==> src/rtl/xalu_pkg.sv <==
// rtl/xalu_pkg.sv - shared op codes and sequencer states for the xalu word sequencer
package xalu_pkg;

    localparam logic [2:0] OP_ADD   = 3'd0;
    localparam logic [2:0] OP_AND   = 3'd1;
    localparam logic [2:0] OP_OR    = 3'd2;
    localparam logic [2:0] OP_XOR   = 3'd3;
    localparam logic [2:0] OP_PASSA = 3'd4;
    localparam logic [2:0] OP_PASSB = 3'd5;
    localparam logic [2:0] OP_SHR   = 3'd6;
    localparam logic [2:0] OP_SHL   = 3'd7;

    typedef enum logic [1:0] {
        IDLE = 2'd0,
        RUN  = 2'd1,
        DONE = 2'd2
    } seq_state_e;

endpackage

==> src/rtl/xalu_word_seq.sv <==
// rtl/xalu_word_seq.sv - nibble-serial sequencer running a word-wide op through one 4-bit xalu slice
module xalu_word_seq
    import xalu_pkg::*;
#(
    parameter int NIBBLES = 4
) (
    input  logic                   clk,
    input  logic                   rst,
    input  logic                   start,
    input  logic [2:0]             op,
    input  logic                   com,
    input  logic [4*NIBBLES-1:0]   a_word,
    input  logic [4*NIBBLES-1:0]   b_word,
    input  logic                   cin,
    output logic                   busy,
    output logic                   done,
    output logic [4*NIBBLES-1:0]   result,
    output logic                   cout,
    output logic                   zero,
    output logic                   neg_zero,
    output logic                   equ,
    output logic [2:0]             sl_f,
    output logic [3:0]             sl_a,
    output logic [3:0]             sl_b,
    output logic                   sl_com,
    output logic                   sl_ci_right,
    output logic                   sl_ci_left,
    input  logic [3:0]             sl_d,
    input  logic                   sl_co_left,
    input  logic                   sl_co_right,
    input  logic                   sl_zero,
    input  logic                   sl_neg_zero,
    input  logic                   sl_equ
);

    localparam int W  = 4 * NIBBLES;
    localparam int KW = $clog2(NIBBLES);
    localparam logic [KW-1:0] LAST = KW'(NIBBLES - 1);

    seq_state_e    state_q, state_d;
    logic [KW-1:0] k_q, k_d;
    logic [2:0]    op_q, op_d;
    logic          com_q, com_d;
    logic [W-1:0]  a_q, a_d, b_q, b_d;
    logic [W-1:0]  stage_q, stage_d;
    logic          zacc_q, zacc_d, nacc_q, nacc_d, eacc_q, eacc_d;
    logic [W-1:0]  result_q, result_d;
    logic          cout_q, cout_d, zero_q, zero_d, nz_q, nz_d, equ_q, equ_d;
    logic [2:0]    sl_f_q, sl_f_d;
    logic [3:0]    sl_a_q, sl_a_d, sl_b_q, sl_b_d;
    logic          sl_com_q, sl_com_d, sl_cir_q, sl_cir_d, sl_cil_q, sl_cil_d;

    logic          run_shr, start_shr;
    logic [KW-1:0] cur_idx, nxt_k, nxt_idx, first_idx;
    logic [W-1:0]  stage_w;

    function automatic logic [3:0] nib_sel(input logic [W-1:0] w, input logic [KW-1:0] i);
        nib_sel = 4'd0;
        for (int n = 0; n < NIBBLES; n++) begin
            if (i == KW'(n)) nib_sel = w[n*4 +: 4];
        end
    endfunction

    always_comb begin
        state_d  = state_q;
        k_d      = k_q;
        op_d     = op_q;
        com_d    = com_q;
        a_d      = a_q;
        b_d      = b_q;
        stage_d  = stage_q;
        zacc_d   = zacc_q;
        nacc_d   = nacc_q;
        eacc_d   = eacc_q;
        result_d = result_q;
        cout_d   = cout_q;
        zero_d   = zero_q;
        nz_d     = nz_q;
        equ_d    = equ_q;
        sl_f_d   = 3'd0;
        sl_a_d   = 4'd0;
        sl_b_d   = 4'd0;
        sl_com_d = 1'b0;
        sl_cir_d = 1'b0;
        sl_cil_d = 1'b0;

        // SHR walks the word MSB nibble first so the shift-in travels downward.
        run_shr   = (op_q == OP_SHR);
        start_shr = (op == OP_SHR);
        cur_idx   = run_shr ? LAST - k_q : k_q;
        nxt_k     = k_q + 1'b1;
        nxt_idx   = run_shr ? LAST - nxt_k : nxt_k;
        first_idx = start_shr ? LAST : '0;

        stage_w = stage_q;
        for (int n = 0; n < NIBBLES; n++) begin
            if (cur_idx == KW'(n)) stage_w[n*4 +: 4] = sl_d;
        end

        case (state_q)
            RUN: begin
                stage_d = stage_w;
                zacc_d  = zacc_q & sl_zero;
                nacc_d  = nacc_q & sl_neg_zero;
                eacc_d  = eacc_q & sl_equ;
                if (k_q == LAST) begin
                    state_d  = DONE;
                    result_d = stage_w;
                    zero_d   = zacc_q & sl_zero;
                    nz_d     = nacc_q & sl_neg_zero;
                    equ_d    = eacc_q & sl_equ;
                    cout_d   = run_shr ? sl_co_right : sl_co_left;
                end else begin
                    k_d      = nxt_k;
                    sl_f_d   = op_q;
                    sl_com_d = com_q;
                    sl_a_d   = nib_sel(a_q, nxt_idx);
                    sl_b_d   = nib_sel(b_q, nxt_idx);
                    sl_cil_d = run_shr & sl_co_right;
                    sl_cir_d = ~run_shr & sl_co_left;
                end
            end
            default: begin
                state_d = IDLE;
                if (start) begin
                    state_d  = RUN;
                    op_d     = op;
                    com_d    = com;
                    a_d      = a_word;
                    b_d      = b_word;
                    k_d      = '0;
                    zacc_d   = 1'b1;
                    nacc_d   = 1'b1;
                    eacc_d   = 1'b1;
                    sl_f_d   = op;
                    sl_com_d = com;
                    sl_a_d   = nib_sel(a_word, first_idx);
                    sl_b_d   = nib_sel(b_word, first_idx);
                    sl_cil_d = start_shr & cin;
                    sl_cir_d = ~start_shr & cin;
                end
            end
        endcase
    end

    always_ff @(posedge clk) begin
        if (rst) begin
            state_q  <= IDLE;
            k_q      <= '0;
            op_q     <= 3'd0;
            com_q    <= 1'b0;
            a_q      <= '0;
            b_q      <= '0;
            stage_q  <= '0;
            zacc_q   <= 1'b0;
            nacc_q   <= 1'b0;
            eacc_q   <= 1'b0;
            result_q <= '0;
            cout_q   <= 1'b0;
            zero_q   <= 1'b0;
            nz_q     <= 1'b0;
            equ_q    <= 1'b0;
            sl_f_q   <= 3'd0;
            sl_a_q   <= 4'd0;
            sl_b_q   <= 4'd0;
            sl_com_q <= 1'b0;
            sl_cir_q <= 1'b0;
            sl_cil_q <= 1'b0;
        end else begin
            state_q  <= state_d;
            k_q      <= k_d;
            op_q     <= op_d;
            com_q    <= com_d;
            a_q      <= a_d;
            b_q      <= b_d;
            stage_q  <= stage_d;
            zacc_q   <= zacc_d;
            nacc_q   <= nacc_d;
            eacc_q   <= eacc_d;
            result_q <= result_d;
            cout_q   <= cout_d;
            zero_q   <= zero_d;
            nz_q     <= nz_d;
            equ_q    <= equ_d;
            sl_f_q   <= sl_f_d;
            sl_a_q   <= sl_a_d;
            sl_b_q   <= sl_b_d;
            sl_com_q <= sl_com_d;
            sl_cir_q <= sl_cir_d;
            sl_cil_q <= sl_cil_d;
        end
    end

    assign busy        = (state_q == RUN);
    assign done        = (state_q == DONE);
    assign result      = result_q;
    assign cout        = cout_q;
    assign zero        = zero_q;
    assign neg_zero    = nz_q;
    assign equ         = equ_q;
    assign sl_f        = sl_f_q;
    assign sl_a        = sl_a_q;
    assign sl_b        = sl_b_q;
    assign sl_com      = sl_com_q;
    assign sl_ci_right = sl_cir_q;
    assign sl_ci_left  = sl_cil_q;

endmodule

==> config.mk <==
export PLATFORM = ihp-sg13g2
export DESIGN_NAME = xalu_word_seq
export DESIGN_NICKNAME = d
export VERILOG_FILES = /design/src/rtl/xalu_pkg.sv /design/src/rtl/xalu_word_seq.sv
export SDC_FILE = /design/constraint.sdc
export NUM_CORES = 1
export LEC_CHECK = 0
export BUFFER_PORTS_ARGS = -buffer_cell sg13g2_buf_4
export CORE_MARGIN = 20
export CORE_UTILIZATION = 30
export CTS_BUF_LIST = sg13g2_buf_8
export CTS_CLUSTER_DIAMETER = 30
export DETAILED_ROUTE_END_ITERATION = 6
export PLACE_DENSITY = 0.55
export SLEW_MARGIN = 20
export SYNTH_ARGS = -nofsm -noshare
export SYNTH_HDL_FRONTEND = slang
export SYNTH_SLANG_ARGS = --single-unit
==> constraint.sdc <==
create_clock -name clk -period 2.08 [get_ports clk]
set_clock_uncertainty 0.1 [all_clocks]
set_input_delay 0.104 -clock clk [delete_from_list [all_inputs] [get_ports clk]]
set_output_delay 0.104 -clock clk [all_outputs]
set_load 0.01 [all_outputs]
==> impl_metrics.xml <==
<?xml version="1.0" encoding="UTF-8"?>
<metrics>
  <group name="placement">
    <metric name="gp_congestion" unit="">0.514</metric>
    <metric name="detailed_place_hpwl" unit="um">12900</metric>
    <metric name="place.port_buffers" unit="">84</metric>
  </group>
  <group name="critical_path">
    <metric name="cp_data_arrival_time" unit="ns">1.65</metric>
    <metric name="crit_chain" unit="">nand2b_1 -&gt; inv_1 -&gt; nor2_1 -&gt; nand2_1 -&gt; a21oi_1 -&gt; dlygate4sd3_1</metric>
    <metric name="critical_path_peak_fanout" unit="">8</metric>
    <metric name="criticalPathCategory" unit="">flop to flop</metric>
    <metric name="worst_setup_path_start_kind" unit="">flop</metric>
    <metric name="cp_slowest_stage_delay" unit="ns">0.37</metric>
    <metric name="cp.required" unit="ns">2.09</metric>
    <metric name="crit_slowest_cell" unit="">sg13g2_dlygate4sd3_1</metric>
    <metric name="crit_path_end_kind" unit="">flop</metric>
    <metric name="critical_path_buf_inv_count" unit="">2</metric>
    <metric name="path_delay_family" unit="">simple AND/OR/NAND/NOR gates</metric>
  </group>
  <group name="floorplanning">
    <metric name="io_pins" unit="">85</metric>
    <metric name="core-area" unit="mm2">0.0260</metric>
    <metric name="die-height" unit="um">204</metric>
    <metric name="initial_core_util" unit="%">31.0</metric>
    <metric name="floorplan.tapcells" unit="">0</metric>
    <metric name="floorplan.die.width" unit="um">204</metric>
    <metric name="die-area" unit="mm2">0.0416</metric>
    <metric name="std_cell_rows" unit="">42</metric>
  </group>
  <group name="timing">
    <metric name="max_slew_margin" unit="%">81.8</metric>
    <metric name="report.final.hold_viol_count" unit="">0</metric>
    <metric name="grt_setup_unrepaired" unit="">false</metric>
    <metric name="drv_slew" unit="">0</metric>
    <metric name="fanout_violations" unit="">1</metric>
    <metric name="final.setup.tns" unit="ns">0</metric>
    <metric name="worstMarginPinSlew" unit="ns">0.456</metric>
    <metric name="timing.final.setup_violations" unit="">0</metric>
    <metric name="final.min_clock_period" unit="ns">1.63</metric>
    <metric name="timing.final.crit_share" unit="%">78.4</metric>
    <metric name="maxClockFrequency" unit="GHz">0.613</metric>
  </group>
  <group name="final_layout">
    <metric name="final_net_count" unit="">725</metric>
    <metric name="antenna_cells" unit="">0</metric>
    <metric name="drive_gt1_share" unit="%">16.2</metric>
    <metric name="synthToLayoutAreaGrowth" unit="%">36.6</metric>
  </group>
  <group name="clock_network">
    <metric name="cts_tree" unit="">done</metric>
    <metric name="maximum_clock_path_buffer_count" unit="">2</metric>
    <metric name="number_of_buffers_created_by_cts" unit="">17</metric>
    <metric name="cts_max_level" unit="">4</metric>
    <metric name="cts_hold_fix_bufs" unit="">42</metric>
    <metric name="cts-resized-gates" unit="">0</metric>
    <metric name="clk-insertion-delay-late" unit="ns">0.23</metric>
    <metric name="setup_repair_bufs_after_cts" unit="">0</metric>
    <metric name="clk_transition_reported_paths" unit="ns">0.03</metric>
    <metric name="clock_tree.root_cell" unit="">sg13g2_buf_8</metric>
    <metric name="cts_num_sinks" unit="">93</metric>
  </group>
  <group name="global_routing">
    <metric name="pin_count_of_the_biggest_net_entering_global_routing" unit="">17</metric>
    <metric name="antenna_found_initial" unit="">0</metric>
    <metric name="grt_first_pass_wirelength" unit="um">25700</metric>
    <metric name="overflow" unit="">0</metric>
    <metric name="total_grt_usage" unit="%">5.46</metric>
    <metric name="via_count_of_the_first_global_routing_pass" unit="">3844</metric>
  </group>
  <group name="detailed_routing">
    <metric name="finalWirelength" unit="um">16500</metric>
    <metric name="drc_errors" unit="">0</metric>
    <metric name="vias_per_cell" unit="">5.14</metric>
    <metric name="avg_wl_per_cell" unit="um">24.3</metric>
    <metric name="postRouteAntennaNets" unit="">0</metric>
    <metric name="via_count" unit="">3479</metric>
    <metric name="drt_pass_1_iters" unit="">4</metric>
    <metric name="detailedRoute.firstIterationViolations" unit="">157</metric>
  </group>
  <group name="power_and_ir_drop">
    <metric name="sw_power" unit="mW">0.620</metric>
    <metric name="sw_frac_of_total" unit="%">15.9</metric>
    <metric name="clock_power_share" unit="%">26.6</metric>
    <metric name="pwr_density_cell" unit="mW/mm2">355</metric>
    <metric name="ir_drop" unit="mV">4.98</metric>
    <metric name="totalPowerFinal" unit="mW">3.91</metric>
    <metric name="total_leakage_power" unit="nW">1000</metric>
    <metric name="pwr-share-seq" unit="%">64.6</metric>
    <metric name="internal_power" unit="mW">3.29</metric>
    <metric name="combinational_power_share" unit="%">8.7</metric>
  </group>
  <group name="yosys">
    <metric name="synth.yosys.seq_area_share" unit="%">56.5</metric>
    <metric name="postSynthAreaPerCell" unit="um2">18.6</metric>
    <metric name="synthesis.yosys.warnings" unit="">1</metric>
    <metric name="ys_types" unit="">29</metric>
    <metric name="synthesis.instances" unit="">433</metric>
    <metric name="synthesis.area" unit="mm2">0.00807</metric>
    <metric name="ys_seq_elements" unit="">93</metric>
    <metric name="netlist.top_cell.by_area" unit="">sg13g2_dfrbpq_1</metric>
    <metric name="dominantRegCellSynth" unit="">sg13g2_dfrbpq_1</metric>
    <metric name="netlist_top_cells_area" unit="">sg13g2_dfrbpq_1, sg13g2_nand2_1, sg13g2_mux2_1</metric>
    <metric name="synth.most_common_cell" unit="">sg13g2_nand2_1</metric>
    <metric name="synth_top_area_share" unit="%">56.5</metric>
    <metric name="synth.cells.most_frequent" unit="">sg13g2_nand2_1, sg13g2_dfrbpq_1, sg13g2_a21oi_1</metric>
  </group>
  <group name="job">
    <metric name="drv.max_cap_violation_count" unit="">0</metric>
  </group>
  <group name="status">
    <metric name="failing_checks" unit="">max-fanout violations</metric>
    <metric name="run_status" unit="">finished with violations</metric>
  </group>
  <group name="min_path">
    <metric name="worst_min_delay_path_class" unit="">input port to flop</metric>
  </group>
</metrics>
-- layout make-up --
class	count	area [um2]
clock inverters	3	16.3
multi-input cells	303	3170
flip-flops and latches	93	4560
tie cells	93	675
repair buffers	163	2170
clock buffers	17	401
fillers	1572	15000
inverters	5	27.2
-- worst min-delay path: cells and delay by family --
kind	cells	cell delay [ns]
compound gates	1	0.07
simple gates	2	0.08
buf+inv	2	0.09
-- power by group through the flow --
| stage | combinational [mW] | clock, mW | sequential (mW) |
|---|---|---|---|
| after floorplan | 0.180 | 0 | 2.55 |
| after global placement | 0.287 | 0 | 2.55 |
| after detailed placement | 0.291 | 0 | 2.55 |
| after CTS | 0.343 | 1.08 | 2.53 |
| after global routing | 0.376 | 1.14 | 2.53 |
| final | 0.342 | 1.04 | 2.53 |
-- metal layers --
layer   routed length (um)  GRT usage (%)
Metal2                8680           13.3
Metal3                7620           9.05
Metal4                 154              0
Metal5                   0              0
-- sequential cells by signal, indices dropped and copies added (netlist names), 2 cells and up --
| signal | count |
|---|---|
| state_q | 2 |
| op_q | 3 |
| a_q | 16 |
| stage_q | 16 |
| sl_f | 3 |
| sl_b | 4 |
| sl_a | 4 |
| b_q | 16 |
| k_q | 2 |
| result | 16 |
-- cell usage in the layout (no fill, tap or decap), types with 3 or more instances in the layout --
| master | Yosys | layout |
|---|---|---|
| sg13g2_nand2_1 | 101 | 101 |
| sg13g2_a21o_1 | 8 | 8 |
| sg13g2_dlygate4sd3_1 | 0 | 42 |
| sg13g2_inv_1 | 5 | 8 |
| sg13g2_buf_4 | 1 | 84 |
| sg13g2_tiehi | 1 | 93 |
| sg13g2_nand3_1 | 5 | 5 |
| sg13g2_mux2_2 | 4 | 4 |
| sg13g2_mux2_1 | 32 | 32 |
| sg13g2_dfrbpq_1 | 93 | 93 |
| sg13g2_mux4_1 | 8 | 8 |
| sg13g2_nor3_1 | 22 | 22 |
| sg13g2_buf_1 | 21 | 37 |
| sg13g2_buf_8 | 4 | 17 |
| sg13g2_o21ai_1 | 3 | 3 |
| sg13g2_and2_1 | 10 | 10 |
| sg13g2_a21oi_1 | 58 | 58 |
| sg13g2_nor2_1 | 15 | 15 |
| sg13g2_nor2b_1 | 23 | 23 |
-- through the flow --
step / util [%] / instances / hold WS, ns / cell area (um2) / worst slack (ns)
floorplan: - / 525 / 0.110 / 8730 / 0.953
global placement: 38.2 / 615 / 0.167 / 9910 / 0.528
detailed placement: 38.2 / 615 / 0.171 / 9910 / 0.478
CTS: 42.4 / 677 / 0.0404 / 11000 / 0.420
global route: 42.4 / 677 / 0.0406 / 11000 / 0.263
finish: 42.4 / 677 / 0.0456 / 11000 / 0.449
-- cells by family after synthesis --
group | count (synthesis) | synth area share [%]
AND/OR/NAND/NOR | 188 | 18.9
flip-flops | 93 | 56.5
AO/OA/AOI/OAI | 70 | 8.26
multiplexers | 44 | 12.0
buffers and inverters | 36 | 4.14
XOR/XNOR | 1 | 0.180
other | 1 | 0.0900
-- final timing paths --
kind	from	endpoint	slack, ns	cells past startpoint
min reg2reg	result[8]	result[8]	0.19	2
max	state_q[1]	com_q	0.45	6
min	sl_co_right	sl_ci_left	0.05	5
max reg2reg	state_q[1]	com_q	0.45	6
Power figures use the tool's default switching activity.
